[src/rtl/uart_tx_pkg.sv]
// Shared types and helpers for the UART transmit framer.
// Parity-mode and FSM encodings, FIFO entry width and the parity-bit rule.
package uart_tx_pkg;

  typedef enum logic [1:0] {
    PAR_EVEN  = 2'b00,
    PAR_ODD   = 2'b01,
    PAR_MARK  = 2'b10,
    PAR_SPACE = 2'b11
  } par_mode_t;

  typedef enum logic [2:0] {
    ST_IDLE   = 3'd0,
    ST_START  = 3'd1,
    ST_DATA   = 3'd2,
    ST_PARITY = 3'd3,
    ST_STOP1  = 3'd4,
    ST_STOP2  = 3'd5
  } state_t;

  // FIFO entry = data word plus {par_enable, par_mode[1:0], stop2}
  function automatic int unsigned entry_width(input int unsigned width);
    return width + 4;
  endfunction

  function automatic logic parity_bit(input par_mode_t mode, input logic xor_red);
    case (mode)
      PAR_EVEN: return xor_red;
      PAR_ODD:  return ~xor_red;
      PAR_MARK: return 1'b1;
      default:  return 1'b0;
    endcase
  endfunction

endpackage

[src/rtl/uart_tx_fifo.sv]
// Synchronous FIFO with first-word fall-through read data and registered flags.
// Flags are decoded from the next occupancy count so they switch on the push/pop edge.
module uart_tx_fifo #(
  parameter int unsigned DW    = 12,
  parameter int unsigned DEPTH = 4
) (
  input  logic          CLK,
  input  logic          RST,
  input  logic          push,
  input  logic          pop,
  input  logic [DW-1:0] wdata,
  output logic [DW-1:0] rdata,
  output logic          full,
  output logic          empty
);

  localparam int unsigned AW = $clog2(DEPTH);
  localparam int unsigned CW = AW + 1;

  logic [DW-1:0] mem [DEPTH];
  logic [AW-1:0] wr_ptr_q;
  logic [AW-1:0] rd_ptr_q;
  logic [CW-1:0] count_q;
  logic [CW-1:0] count_d;
  logic          push_ok;
  logic          pop_ok;

  // A push against a full FIFO is dropped even if a pop frees a slot this cycle
  assign push_ok = push && !full;
  assign pop_ok  = pop && !empty;

  always_comb begin
    count_d = count_q;
    if (push_ok && !pop_ok) begin
      count_d = count_q + CW'(1);
    end else if (!push_ok && pop_ok) begin
      count_d = count_q - CW'(1);
    end
  end

  always_ff @(posedge CLK or posedge RST) begin
    if (RST) begin
      wr_ptr_q <= '0;
      rd_ptr_q <= '0;
      count_q  <= '0;
      full     <= 1'b0;
      empty    <= 1'b1;
    end else begin
      if (push_ok) wr_ptr_q <= wr_ptr_q + AW'(1);
      if (pop_ok)  rd_ptr_q <= rd_ptr_q + AW'(1);
      count_q <= count_d;
      full    <= (count_d == CW'(DEPTH));
      empty   <= (count_d == '0);
    end
  end

  always_ff @(posedge CLK) begin
    if (push_ok) mem[wr_ptr_q] <= wdata;
  end

  assign rdata = mem[rd_ptr_q];

endmodule

[src/rtl/uart_tx_framer.sv]
// UART transmit framer: buffers tagged words and serialises one bit per CLK.
// Each frame: start, WIDTH data bits LSB first, optional parity, one or two stops.
module uart_tx_framer
  import uart_tx_pkg::*;
#(
  parameter int unsigned WIDTH = 8,
  parameter int unsigned DEPTH = 4
) (
  input  logic             CLK,
  input  logic             RST,
  input  logic [WIDTH-1:0] P_DATA,
  input  logic             DATA_VALID,
  input  logic             PAR_ENABLE,
  input  logic [1:0]       PAR_MODE,
  input  logic             STOP2,
  output logic             TX_OUT,
  output logic             BUSY,
  output logic             FULL,
  output logic             EMPTY,
  output logic             PAR_BIT
);

  localparam int unsigned EW  = entry_width(WIDTH);
  localparam int unsigned BCW = $clog2(WIDTH);

  state_t           state_q;
  state_t           state_d;
  logic [WIDTH-1:0] shreg_q;
  logic [BCW-1:0]   bit_cnt_q;
  logic             cfg_par_en_q;
  logic             cfg_stop2_q;
  logic             pop_c;
  logic             tx_d;
  logic             busy_d;

  logic [EW-1:0]    fifo_wdata;
  logic [EW-1:0]    fifo_rdata;
  logic [WIDTH-1:0] rd_data;
  logic             rd_par_en;
  par_mode_t        rd_mode;
  logic             rd_stop2;

  assign fifo_wdata = {P_DATA, PAR_ENABLE, PAR_MODE, STOP2};
  assign rd_data    = fifo_rdata[EW-1 -: WIDTH];
  assign rd_par_en  = fifo_rdata[3];
  assign rd_mode    = par_mode_t'(fifo_rdata[2:1]);
  assign rd_stop2   = fifo_rdata[0];

  uart_tx_fifo #(
    .DW    (EW),
    .DEPTH (DEPTH)
  ) u_fifo (
    .CLK   (CLK),
    .RST   (RST),
    .push  (DATA_VALID),
    .pop   (pop_c),
    .wdata (fifo_wdata),
    .rdata (fifo_rdata),
    .full  (FULL),
    .empty (EMPTY)
  );

  // State register
  always_ff @(posedge CLK or posedge RST) begin
    if (RST) state_q <= ST_IDLE;
    else     state_q <= state_d;
  end

  // Next state and pop; the final stop state chains straight into the next start bit
  always_comb begin
    state_d = state_q;
    pop_c   = 1'b0;
    case (state_q)
      ST_IDLE: begin
        if (!EMPTY) begin
          pop_c   = 1'b1;
          state_d = ST_START;
        end
      end
      ST_START:  state_d = ST_DATA;
      ST_DATA: begin
        if (bit_cnt_q == BCW'(WIDTH - 1)) begin
          state_d = cfg_par_en_q ? ST_PARITY : ST_STOP1;
        end
      end
      ST_PARITY: state_d = ST_STOP1;
      ST_STOP1: begin
        if (cfg_stop2_q) begin
          state_d = ST_STOP2;
        end else if (!EMPTY) begin
          pop_c   = 1'b1;
          state_d = ST_START;
        end else begin
          state_d = ST_IDLE;
        end
      end
      ST_STOP2: begin
        if (!EMPTY) begin
          pop_c   = 1'b1;
          state_d = ST_START;
        end else begin
          state_d = ST_IDLE;
        end
      end
      default:   state_d = ST_IDLE;
    endcase
  end

  // Line level and busy for the current state; registered below
  always_comb begin
    tx_d   = 1'b1;
    busy_d = (state_q != ST_IDLE);
    case (state_q)
      ST_START:  tx_d = 1'b0;
      ST_DATA:   tx_d = shreg_q[0];
      ST_PARITY: tx_d = PAR_BIT;
      default:   tx_d = 1'b1;
    endcase
  end

  always_ff @(posedge CLK or posedge RST) begin
    if (RST) begin
      TX_OUT <= 1'b1;
      BUSY   <= 1'b0;
    end else begin
      TX_OUT <= tx_d;
      BUSY   <= busy_d;
    end
  end

  // Shift register, bit counter and per-frame config captured on pop
  always_ff @(posedge CLK or posedge RST) begin
    if (RST) begin
      shreg_q      <= '0;
      bit_cnt_q    <= '0;
      cfg_par_en_q <= 1'b0;
      cfg_stop2_q  <= 1'b0;
      PAR_BIT      <= 1'b0;
    end else begin
      if (pop_c) begin
        shreg_q      <= rd_data;
        cfg_par_en_q <= rd_par_en;
        cfg_stop2_q  <= rd_stop2;
        PAR_BIT      <= parity_bit(rd_mode, ^rd_data);
      end else if (state_q == ST_DATA) begin
        shreg_q   <= {1'b0, shreg_q[WIDTH-1:1]};
        bit_cnt_q <= bit_cnt_q + BCW'(1);
      end
      if (state_q == ST_START) bit_cnt_q <= '0;
    end
  end

endmodule

[config.mk]
export PLATFORM = ihp-sg13g2
export DESIGN_NAME = uart_tx_framer
export DESIGN_NICKNAME = d
export VERILOG_FILES = /design/src/rtl/uart_tx_pkg.sv /design/src/rtl/uart_tx_fifo.sv /design/src/rtl/uart_tx_framer.sv
export SDC_FILE = /design/constraint.sdc
export NUM_CORES = 1
export LEC_CHECK = 0
export BUFFER_PORTS_ARGS = -buffer_cell sg13g2_buf_2
export CORE_UTILIZATION = 57
export DETAILED_ROUTE_END_ITERATION = 7
export PLACE_DENSITY = 0.78
export SLEW_MARGIN = 30
export SYNTH_ARGS = -nofsm -noshare
export SYNTH_HDL_FRONTEND = slang
export SYNTH_SLANG_ARGS = --single-unit
[constraint.sdc]
create_clock -name CLK -period 1.8 [get_ports CLK]
set_input_delay 0.18 -clock CLK [delete_from_list [all_inputs] [get_ports CLK]]
set_output_delay 0.18 -clock CLK [all_outputs]
set_load 0.005 [all_outputs]
==> impl_metrics.sql, run 1 <==
INSERT INTO impl_metrics (metric_group, metric, value, unit) VALUES
('yosys', 'synthesis.area_per_instance', '23.5', 'µm²'),
('route', 'routed_wire_length_per_instance', '23.9', 'µm'),
('sta', 'period_minus_slack', '1.48', 'ns'),
('yosys', 'ys_types', '25', ''),
('sta', 'setup_viol_count_final', '0', ''),
('global_route', 'global_routing_metal3_resource_utilization', '0.106', ''),
('critical_path', 'start_kind', 'flop', ''),
('clock_network', 'clkSinkCount', '76', ''),
('sta', 'unrepaired_setup_endpoints_after_global_routing', 'no', ''),
('route', 'route.final.wire_length', '8870', 'µm'),
('sta', 'timing.fmax', '0.676', 'GHz'),
('critical_path', 'setup.reg_to_reg.worst_slack', '0.32', 'ns'),
('floorplanning', 'top_level_ports', '20', ''),
('yosys', 'netlist_area_before_placement', '6450', 'µm²'),
('worst_hold_path', 'min_from', 'PAR_MODE[1]', ''),
('critical_path', 'critical_path.cell_chain', 'buf_2 -> mux4_1 -> xnor2_1 -> xnor2_1 -> xnor2_1 -> mux2_1 -> nand2b_1', ''),
('cells_and_area', 'flow.area_growth_from_synthesis', '14.2', '%'),
('yosys', 'synth_top_cell_by_area', 'dfrbpq_1', ''),
('route', 'dr.first_iter.drc_count', '116', ''),
('clock_network', 'cts_htree_levels', '4', ''),
('sta', 'clock-skew-final', '0.00488', 'ns'),
('critical_path', 'cp_num_buf_inv', '1', ''),
('critical_path', 'timing_worst_setup_path_type', 'reg2reg', ''),
('pwr', 'power.total', '7.18', 'mW'),
('outcome', 'status', 'complete, but fails checks', ''),
('clock_network', 'post-cts-setup-buffer-count', '0', ''),
('sta', 'hold_viol', '0', ''),
('place', 'rd_place_congestion', '0.464', ''),
('yosys', 'yosysTopAreaCellShare', '0.578', ''),
('critical_path', 'critPathArrivalTime', '1.69', 'ns'),
('yosys', 'post_synth_most_frequent_cells', 'dfrbpq_1, mux2_1, a21oi_1, nor2_1, xnor2_1', ''),
('place', 'io_buffer_count', '19', ''),
('pwr', 'ir_worst_vdd', '8.78', 'mV'),
('route', 'routed-via-count', '2248', ''),
('pwr', 'power_density', '975', 'nW/µm²'),
('critical_path', 'worstPathRequired', '2.01', 'ns'),
('outcome', 'failed_checks', 'fanout limit', ''),
('critical_path', 'crit_path_end_kind', 'flop', ''),
('worst_hold_path', 'hold_end', 'u_fifo.mem[3][2]$_DFFE_PP_', ''),
('clock_network', 'cts_root_buffer', 'buf_4', ''),
('cells_and_area', 'final_nets', '384', ''),
('critical_path', 'worstRegToRegCells', '7', ''),
('clock_network', 'cts_max_path_buffers', '2', ''),
('sta', 'slew_of_the_pin_with_the_lowest_slew_margin', '0.475', 'ns'),
('critical_path', 'critical-path-top-cell-by-count', 'xnor2_1', ''),
('critical_path', 'cpLargestDelayFamily', 'multiplexers', ''),
('job', 'maxCapViolations', '0', ''),
('route', 'drc_errors', '0', ''),
('yosys', 'synth_area_leaders', 'dfrbpq_1, mux2_1, mux4_1, xnor2_1, a21oi_1', ''),
('critical_path', 'max_stage_delay', '0.30', 'ns'),
('route', 'route.detailed.vias_per_inst', '6.06', ''),
('floorplanning', 'chipHeight', '141', 'µm'),
('floorplanning', 'initial_core_util', '0.595', ''),
('floorplanning', 'n_tap_cell', '0', ''),
('yosys', 'yosys.cell_count.top_type', 'dfrbpq_1', ''),
('clock_network', 'clkLatencyLatePin', '0.33', 'ns'),
('floorplanning', 'fp.dieW', '141', 'µm'),
('critical_path', 'crit_path_max_fo', '8', ''),
('clock_network', 'ctsResizeCount', '0', ''),
('global_route', 'grt-ovfl-total', '0', ''),
('global_route', 'use_metal4', '0', ''),
('global_route', 'grtUsagemetal2', '0.172', ''),
('pwr', 'leakage', '262', 'nW'),
('clock_network', 'cts_hold_buf', '0', ''),
('sta', 'fin_tns_setup', '0', 'ns'),
('sta', 'timing.max_slew.rel_slack', '0.810', ''),
('global_route', 'grt_most_used_layer', 'Metal2', ''),
('floorplanning', 'core_region_area', '10800', 'µm²'),
('sta', 'fanout_violations', '1', ''),
('global_route', 'antenna_found_initial', '0', ''),
('clock_network', 'cts-buffers-inserted', '17', '');
## registers in the layout (all words and copies together), names as in the netlist
| register | cells |
|---|---|
| TX_OUT | 1 |
| u_fifo.count_q | 3 |
| u_fifo.wr_ptr_q | 2 |
| shreg_q | 8 |
| u_fifo.full | 1 |
| u_fifo.rd_ptr_q | 2 |
| cfg_stop2_q | 1 |
| bit_cnt_q | 3 |
| state_q | 3 |
| PAR_BIT | 1 |
| u_fifo.mem | 48 |
| u_fifo.empty | 1 |
| BUSY | 1 |
| cfg_par_en_q | 1 |
## placed cells by master, fill, tap and decap left out, types with 7 or more instances in the layout
master	n
tiehi	48
a21oi_1	18
nand2_1	7
buf_2	20
nor2_1	18
buf_8	16
and2_1	7
o21ai_1	11
xnor2_1	15
buf_1	21
inv_1	14
mux2_1	52
mux4_1	12
nor3_1	8
a22oi_1	7
dfrbpq_1	76
## worst max path at each step
| stage | from | slack [ns] | cells past startpoint | end |
|---|---|---|---|---|
| final | u_fifo.rd_ptr_q[0]$_DFFE_PP0P_ | 0.32 | 7 | PAR_BIT$_DFFE_PP0P_ |
| after detailed placement | u_fifo.rd_ptr_q[0]$_DFFE_PP0P_ | 0.31 | 7 | PAR_BIT$_DFFE_PP0P_ |
| after CTS | u_fifo.rd_ptr_q[0]$_DFFE_PP0P_ | 0.31 | 7 | PAR_BIT$_DFFE_PP0P_ |
| after floorplan | u_fifo.rd_ptr_q[0]$_DFFE_PP0P_ | 0.54 | 8 | PAR_BIT$_DFFE_PP0P_ |
| after global placement | u_fifo.rd_ptr_q[0]$_DFFE_PP0P_ | 0.35 | 7 | PAR_BIT$_DFFE_PP0P_ |
| after global routing | u_fifo.rd_ptr_q[0]$_DFFE_PP0P_ | 0.22 | 7 | PAR_BIT$_DFFE_PP0P_ |
## cell type report
type	count	area (µm²)
inverter	10	54.4
clock inverter	4	21.8
timing repair buffer	43	363
multi-input combinational	173	2460
sequential	76	3720
tie	48	348
clock buffer	17	392
fill	501	3470
## where the power goes
| part | internal, mW | switching, mW |
|---|---|---|
| combinational | 1.32 | 0.908 |
| clock | 0.675 | 0.424 |
| sequential | 3.48 | 0.368 |
## per-layer routing
metal	wire length [µm]	up-vias
Metal4	424	0
Metal3	3890	51
Metal1	-	1197
Metal2	4550	1000
Metal5	0	-
## stage by stage
| stage | worst slack [ns] | std cells |
|---|---|---|
| finish | 0.320 | 371 |
| global route | 0.224 | 371 |
| CTS | 0.310 | 371 |
| detailed placement | 0.314 | 350 |
| global placement | 0.354 | 350 |
| floorplan | 0.537 | 321 |
## cell families (layout without fill, tap and decap cells)
family / count (synthesis) / after routing / share of synthesized area
buffers and inverters: 24 / 74 / 0.0402
multiplexers: 64 / 64 / 0.217
AND/OR/NAND/NOR: 58 / 58 / 0.0774
flip-flops: 76 / 76 / 0.578
AO/OA/AOI/OAI: 36 / 36 / 0.0526
XOR/XNOR: 15 / 15 / 0.0338
other: 1 / 48 / 0.00113
Note: power is estimated with default switching activity, not from simulation.
==> run 2, diff against run 1 <==
==> constraint.sdc (replaced) <==
create_clock -name CLK -period 1.45 [get_ports CLK]
set_input_delay 0.145 -clock CLK [delete_from_list [all_inputs] [get_ports CLK]]
set_output_delay 0.145 -clock CLK [all_outputs]
set_load 0.005 [all_outputs]
==> run 2 against run 1 <==
Compared with the run above: the run still ends with fanout limit unresolved; fmax increased by 9.0%; non-clock buffer count increased by 3; clock skew decreased by 0.0021 ns; power increased by 25%; critical path depth unchanged; global-route usage about the same; flip-flop and latch count unchanged; register-to-register slack got worse by 0.23 ns; critical endpoint unchanged; largest power group unchanged.
==> impl_metrics.sql, run 2 (synthesized netlist as in run 1, its figures left out) <==
INSERT INTO impl_metrics (metric_group, metric, value, unit) VALUES
('outcome', 'status', 'complete, but fails checks', ''),
('outcome', 'failed_checks', 'fanout limit', ''),
('worst_hold_path', 'min_from', 'P_DATA[5]', ''),
('route', 'detail-route-antenna-nets', '0', ''),
('cells_and_area', 'final_layout_size_suffix_gt1_frac', '0.107', ''),
('pwr', 'leakage', '261', 'nW'),
('critical_path', 'crit_path_end_kind', 'flop', ''),
('clock_network', 'cts_hold_buf', '0', ''),
('critical_path', 'cp_slowest_cell', 'mux4_1', ''),
('cells_and_area', 'layout.cells.most_common', 'dfrbpq_1', ''),
('critical_path', 'critical-path-top-cell-by-count', 'xnor2_1', ''),
('sta', 'hold_viol', '0', ''),
('cells_and_area', 'most-common-layout-cells', 'dfrbpq_1, mux2_1, tiehi', ''),
('floorplanning', 'rows', '27', ''),
('route', 'dr_wl_metal3', '3850', 'µm'),
('floorplanning', 'fp.dieW', '141', 'µm'),
('cells_and_area', 'area_of_the_multi_input_gates', '2460', 'µm²'),
('clock_network', 'ctsResizeCount', '0', ''),
('cells_and_area', 'largest_register_ff_count', '48', ''),
('sta', 'holdWs', '0.0319', 'ns'),
('clock_network', 'clkSinkCount', '76', ''),
('sta', 'slew_of_the_pin_with_the_lowest_slew_margin', '0.485', 'ns'),
('clock_network', 'cts_tree', 'done', ''),
('route', 'routed_wire_length_per_instance', '24.2', 'µm'),
('route', 'dr.first_iter.drc_count', '116', ''),
('sta', 'timing.fmax', '0.737', 'GHz'),
('place', 'io_buffer_count', '19', ''),
('place', 'place.detailed.instances', '353', ''),
('critical_path', 'cpLargestDelayFamily', 'multiplexers', ''),
('global_route', 'grt_pass1_vias', '2372', ''),
('place', 'rd_place_congestion', '0.462', ''),
('critical_path', 'cp_num_buf_inv', '1', ''),
('pwr', 'power_frac_seq', '0.533', ''),
('worst_hold_path', 'hold_end', 'u_fifo.mem[3][9]$_DFFE_PP_', ''),
('pwr', 'switching_share', '0.237', ''),
('route', 'route.detailed.vias_per_inst', '5.95', ''),
('critical_path', 'critical_path.cell_chain', 'buf_1 -> mux4_1 -> xnor2_1 -> xnor2_1 -> xnor2_1 -> mux2_1 -> nand2b_1', ''),
('pwr', 'power.switching', '2.12', 'mW'),
('route', 'routedLengthmetal2', '4920', 'µm'),
('cells_and_area', 'utilization', '0.684', ''),
('sta', 'final_setup_margin', '0.0924', 'ns'),
('critical_path', 'timing_worst_setup_path_type', 'reg2reg', ''),
('route', 'wl_metal4', '272', 'µm'),
('clock_network', 'post-cts-setup-buffer-count', '0', ''),
('sta', 'slew_viol_final', '0', ''),
('critical_path', 'setup.reg_to_reg.worst_slack', '0.09', 'ns'),
('global_route', 'grt-ovfl-total', '0', ''),
('critical_path', 'max_stage_delay', '0.30', 'ns'),
('sta', 'fin_tns_setup', '0', 'ns'),
('worst_hold_path', 'worstHoldPathCells', '2', ''),
('sta', 'unrepaired_setup_endpoints_after_global_routing', 'no', ''),
('clock_network', 'cts_root_buffer', 'buf_4', ''),
('cells_and_area', 'registers.top_by_ff_count', 'u_fifo.mem', ''),
('sta', 'timing.max_slew.rel_slack', '0.806', ''),
('place', 'place_hpwl', '6940', 'µm'),
('floorplanning', 'chipHeight', '141', 'µm'),
('sta', 'setup_viol_count_final', '0', ''),
('critical_path', 'timing.rr.end', 'PAR_BIT$_DFFE_PP0P_', ''),
('pwr', 'pwr-share-clk', '0.153', ''),
('clock_network', 'cts_max_path_buffers', '2', ''),
('critical_path', 'crit_path_max_fo', '4', ''),
('global_route', 'groute.usage.overall', '0.0681', ''),
('critical_path', 'critPathArrivalTime', '1.57', 'ns'),
('clock_network', 'clock_pin_slew_on_the_worst_setup_and_hold_paths', '0.03', 'ns'),
('worst_hold_path', 'min_path_type', 'in2reg', ''),
('cells_and_area', 'final_nets', '387', ''),
('floorplanning', 'top_level_ports', '20', ''),
('cells_and_area', 'antenna_cells', '0', ''),
('pwr', 'internal_power', '6.82', 'mW'),
('critical_path', 'timing.rr.start', 'u_fifo.rd_ptr_q[0]$_DFFE_PP0P_', ''),
('floorplanning', 'core_region_area', '10800', 'µm²'),
('cells_and_area', 'final-instance-count-excl-fill', '374', ''),
('route', 'drc_errors', '0', ''),
('global_route', 'grt_pass1_wl', '15200', 'µm'),
('route', 'route.final.wire_length', '9040', 'µm'),
('clock_network', 'cts-buffers-inserted', '17', ''),
('cells_and_area', 'regArea', '3720', 'µm²'),
('cells_and_area', 'nFillCells', '496', ''),
('cells_and_area', 'regs_by_ff_count', 'u_fifo.mem: 48 flops, shreg_q: 8 flops', ''),
('global_route', 'grt_max_degree', '17', ''),
('route', 'first_pass_iters', '4', ''),
('place', 'worst_slack_after_detailed_placement', '0.0863', 'ns'),
('floorplanning', 'design.die.area', '20000', 'µm²'),
('global_route', 'antenna_found_initial', '0', ''),
('pwr', 'comb_power_share', '0.314', ''),
('sta', 'fanout_violations', '1', ''),
('critical_path', 'worstPathRequired', '1.66', 'ns'),
('pwr', 'ir_worst_vdd', '11.5', 'mV'),
('floorplanning', 'initial_core_util', '0.595', ''),
('sta', 'period_minus_slack', '1.36', 'ns'),
('clock_network', 'cts_htree_levels', '4', ''),
('sta', 'clock-skew-final', '0.00282', 'ns'),
('route', 'routed-via-count', '2225', ''),
('floorplanning', 'n_tap_cell', '0', ''),
('sta', 'layout_worst_path_cycle_share', '0.936', ''),
('pwr', 'power_density', '1210', 'nW/µm²'),
('cells_and_area', 'flow.area_growth_from_synthesis', '14.8', '%'),
('clock_network', 'clkLatencyLatePin', '0.33', 'ns'),
('critical_path', 'start_kind', 'flop', ''),
('critical_path', 'worstRegToRegCells', '7', ''),
('job', 'maxCapViolations', '0', '');
[run 2: cell types whose count changed in the layout (fill, tap and decap cells not counted)]
cell	delta
buf_1	+2
buf_4	-2
buf_2	+1
buf_8	+2
[run 2: cell type report]
type / instances / area share
Tie cell: 48 / 0.0471
Clock inverter: 4 / 0.00294
Clock buffer: 17 / 0.0530
Sequential cell: 76 / 0.503
Inverter: 10 / 0.00735
Timing Repair Buffer: 46 / 0.0547
Multi-Input combinational cell: 173 / 0.332
[run 2: power by group through the flow]
stage / Combinational [mW] / Sequential, mW / Clock, mW
after floorplan: 2.50 / 4.62 / 0
after global placement: 2.74 / 4.80 / 0
after detailed placement: 2.81 / 4.81 / 0
after CTS: 2.83 / 4.78 / 1.39
after global routing: 3.10 / 4.88 / 1.48
final: 2.81 / 4.77 / 1.37
[run 2: layer usage]
metal / part of all wire / vias up / global-route usage
Metal1: - / 1201 / -
Metal5: 0 / - / 0
Metal2: 0.54 / 990 / 0.177
Metal4: 0.030 / 0 / 0
Metal3: 0.43 / 34 / 0.104
[run 2: through the flow]
stage | total power [mW] | cell area [µm²]
CTS | 9.01 | 7400
global placement | 7.54 | 6990
floorplan | 7.12 | 6790
finish | 8.95 | 7400
detailed placement | 7.62 | 6990
global route | 9.45 | 7400
[run 2: worst max path at each step]
stage                                         startpoint                  end  slack (ns)  cells after the start
after floorplan           u_fifo.rd_ptr_q[0]$_DFFE_PP0P_  PAR_BIT$_DFFE_PP0P_        0.19                      8
after global placement    u_fifo.rd_ptr_q[0]$_DFFE_PP0P_  PAR_BIT$_DFFE_PP0P_        0.12                      7
after detailed placement  u_fifo.rd_ptr_q[0]$_DFFE_PP0P_  PAR_BIT$_DFFE_PP0P_        0.09                      7
after CTS                 u_fifo.rd_ptr_q[0]$_DFFE_PP0P_  PAR_BIT$_DFFE_PP0P_        0.08                      7
after global routing      u_fifo.rd_ptr_q[0]$_DFFE_PP0P_  PAR_BIT$_DFFE_PP0P_        0.02                      7
final                     u_fifo.rd_ptr_q[0]$_DFFE_PP0P_  PAR_BIT$_DFFE_PP0P_        0.09                      7
==> run 3, diff against run 2 <==
--- a/config.mk
+++ b/config.mk
@@ -8,6 +8,7 @@
 export BUFFER_PORTS_ARGS = -buffer_cell sg13g2_buf_2
 export CORE_UTILIZATION = 57
 export DETAILED_ROUTE_END_ITERATION = 7
+export MAX_ROUTING_LAYER = Metal4
 export PLACE_DENSITY = 0.78
 export SLEW_MARGIN = 30
 export SYNTH_ARGS = -nofsm -noshare
==> run 3 against run 2 <==
Compared with the run above: the run still ends with fanout limit unresolved; first-iteration DRC count grew 10%; cell count stayed put; flip-flop and latch count stayed put; cell area did not move; core utilization unchanged; clock-buffer cell count unchanged; via count rose by 0.31%; critical path type unchanged; critical endpoint unchanged; largest power group unchanged; highest routed layer unchanged.
==> impl_metrics.sql, run 3 (synthesized netlist as in run 1, its figures left out) <==
INSERT INTO impl_metrics (metric_group, metric, value, unit) VALUES
('sta', 'holdWs', '0.0270', 'ns'),
('sta', 'slew_viol_final', '0', ''),
('clock_network', 'cts_max_path_buffers', '2', ''),
('critical_path', 'critical-path-top-cell-by-count', 'xnor2_1', ''),
('clock_network', 'cts_root_buffer', 'buf_4', ''),
('critical_path', 'cp_num_buf_inv', '1', ''),
('critical_path', 'critPathArrivalTime', '1.57', 'ns'),
('sta', 'timing.max_slew.rel_slack', '0.802', ''),
('critical_path', 'max_stage_delay', '0.30', 'ns'),
('floorplanning', 'rows', '27', ''),
('clock_network', 'clock_pin_slew_on_the_worst_setup_and_hold_paths', '0.03', 'ns'),
('critical_path', 'critical_path.cell_chain', 'buf_1 -> mux4_1 -> xnor2_1 -> xnor2_1 -> xnor2_1 -> mux2_1 -> nand2b_1', ''),
('sta', 'slew_of_the_pin_with_the_lowest_slew_margin', '0.496', 'ns'),
('global_route', 'grt_pass1_wl', '15300', 'µm'),
('route', 'first_pass_iters', '4', ''),
('route', 'route.detailed.vias_per_inst', '5.97', ''),
('route', 'drc_errors', '0', ''),
('sta', 'fin_tns_setup', '0', 'ns'),
('clock_network', 'cts_htree_levels', '4', ''),
('sta', 'period_minus_slack', '1.35', 'ns'),
('cells_and_area', 'flow.area_growth_from_synthesis', '14.8', '%'),
('cells_and_area', 'final-instance-count-excl-fill', '374', ''),
('route', 'routedLengthmetal2', '4990', 'µm'),
('critical_path', 'timing_worst_setup_path_type', 'reg2reg', ''),
('worst_hold_path', 'min_path_type', 'in2reg', ''),
('route', 'detail-route-antenna-nets', '0', ''),
('sta', 'final_setup_margin', '0.0958', 'ns'),
('floorplanning', 'design.die.area', '20000', 'µm²'),
('clock_network', 'post-cts-setup-buffer-count', '0', ''),
('route', 'wl_metal4', '182', 'µm'),
('floorplanning', 'core_region_area', '10800', 'µm²'),
('clock_network', 'cts_hold_buf', '0', ''),
('floorplanning', 'n_tap_cell', '0', ''),
('place', 'place_hpwl', '6940', 'µm'),
('cells_and_area', 'layout.cells.most_common', 'dfrbpq_1', ''),
('global_route', 'grt-ovfl-total', '0', ''),
('place', 'io_buffer_count', '19', ''),
('critical_path', 'cpLargestDelayFamily', 'multiplexers', ''),
('route', 'dr.first_iter.drc_count', '128', ''),
('clock_network', 'ctsResizeCount', '0', ''),
('job', 'maxCapViolations', '0', ''),
('critical_path', 'setup.reg_to_reg.worst_slack', '0.1', 'ns'),
('global_route', 'grt_max_degree', '17', ''),
('cells_and_area', 'antenna_cells', '0', ''),
('cells_and_area', 'final_layout_size_suffix_gt1_frac', '0.107', ''),
('route', 'routed-via-count', '2232', ''),
('cells_and_area', 'finalInstanceArea', '7400', 'µm²'),
('floorplanning', 'chipHeight', '141', 'µm'),
('outcome', 'status', 'complete, but fails checks', ''),
('global_route', 'grt_pass1_vias', '2377', ''),
('cells_and_area', 'regs_by_ff_count', 'u_fifo.mem: 48 flops, shreg_q: 8 flops', ''),
('place', 'rd_place_congestion', '0.567', ''),
('critical_path', 'start_kind', 'flop', ''),
('critical_path', 'crit_path_max_fo', '4', ''),
('place', 'worst_slack_after_detailed_placement', '0.0863', 'ns'),
('critical_path', 'cp_slowest_cell', 'mux4_1', ''),
('clock_network', 'cts_tree', 'done', ''),
('pwr', 'leakage', '261', 'nW'),
('cells_and_area', 'most-common-layout-cells', 'dfrbpq_1, mux2_1, tiehi', ''),
('clock_network', 'cts-buffers-inserted', '17', ''),
('sta', 'setup_viol_count_final', '0', ''),
('outcome', 'failed_checks', 'fanout limit', ''),
('critical_path', 'crit_path_end_kind', 'flop', ''),
('floorplanning', 'initial_core_util', '0.595', ''),
('sta', 'layout_worst_path_cycle_share', '0.934', ''),
('pwr', 'power_density', '1210', 'nW/µm²'),
('sta', 'hold_viol', '0', ''),
('place', 'place.detailed.instances', '353', ''),
('clock_network', 'clkSinkCount', '76', ''),
('sta', 'timing.fmax', '0.738', 'GHz'),
('sta', 'fanout_violations', '1', ''),
('cells_and_area', 'final_nets', '387', ''),
('route', 'dr_wl_metal3', '3920', 'µm'),
('sta', 'unrepaired_setup_endpoints_after_global_routing', 'no', ''),
('sta', 'clock-skew-final', '0.00330', 'ns'),
('floorplanning', 'top_level_ports', '20', ''),
('cells_and_area', 'registers.top_by_ff_count', 'u_fifo.mem', ''),
('route', 'route.final.wire_length', '9090', 'µm'),
('critical_path', 'worstPathRequired', '1.66', 'ns'),
('pwr', 'ir_worst_vdd', '11.5', 'mV'),
('cells_and_area', 'largest_register_ff_count', '48', ''),
('route', 'routed_wire_length_per_instance', '24.3', 'µm'),
('global_route', 'groute.usage.overall', '0.0948', ''),
('clock_network', 'clkLatencyLatePin', '0.33', 'ns'),
('place', 'placed_area', '6990', 'µm²'),
('floorplanning', 'fp.dieW', '141', 'µm'),
('global_route', 'antenna_found_initial', '0', ''),
('cells_and_area', 'nFillCells', '496', '');
[run 3: cell counts in the layout (fill, tap and decap cells not counted)]
No cell type changed its count.
[run 3: layout make-up]
class | instances | area (µm²) | share of cell area
flip-flops and latches | 76 | 3720 | 0.503
multi-input cells | 173 | 2460 | 0.332
repair buffers | 46 | 405 | 0.0547
clock buffers | 17 | 392 | 0.0530
tie cells | 48 | 348 | 0.0471
inverters | 10 | 54.4 | 0.00735
clock inverters | 4 | 21.8 | 0.00294
[run 3: path summary, 6_finish.rpt]
check | start | endpoint | depth (start not counted)
worst min register to register | shreg_q[6]$_DFFE_PP0P_ | shreg_q[6]$_DFFE_PP0P_ | 2
worst max register to register | u_fifo.rd_ptr_q[0]$_DFFE_PP0P_ | PAR_BIT$_DFFE_PP0P_ | 7
max in group asynchronous | RST | shreg_q[7]$_DFFE_PP0P_ | 3
worst min-delay path | P_DATA[5] | u_fifo.mem[3][9]$_DFFE_PP_ | 2
worst max-delay path | u_fifo.rd_ptr_q[0]$_DFFE_PP0P_ | PAR_BIT$_DFFE_PP0P_ | 7
min in group asynchronous | RST | cfg_stop2_q$_DFFE_PP0P_ | 2
[run 3: worst reg2reg max path, stage by stage (launching register included)]
cell and delay (ns):
dfrbpq_1 0.18, buf_1 0.17, mux4_1 0.30, xnor2_1 0.11, xnor2_1 0.12, xnor2_1 0.12
mux2_1 0.17, nand2b_1 0.07
[run 3: stage by stage]
step	util	power, mW
final	0.684	8.96
after global routing	0.684	9.45
after CTS	0.684	9.01
after detailed placement	0.645	7.62
after global placement	0.645	7.54
after floorplan	-	7.12
[run 3: per-layer routing]
layer,vias up,GRT usage,share of wire
Metal1,1197,-,-
Metal2,999,0.179,0.55
Metal3,36,0.103,0.43
Metal4,0,0,0.020
Metal5,-,-,0
[run 3: power breakdown]
part           total, mW  switching, mW  internal, mW
combinational       2.81           1.14          1.67
sequential          4.77          0.455          4.32
clock               1.38          0.537         0.839
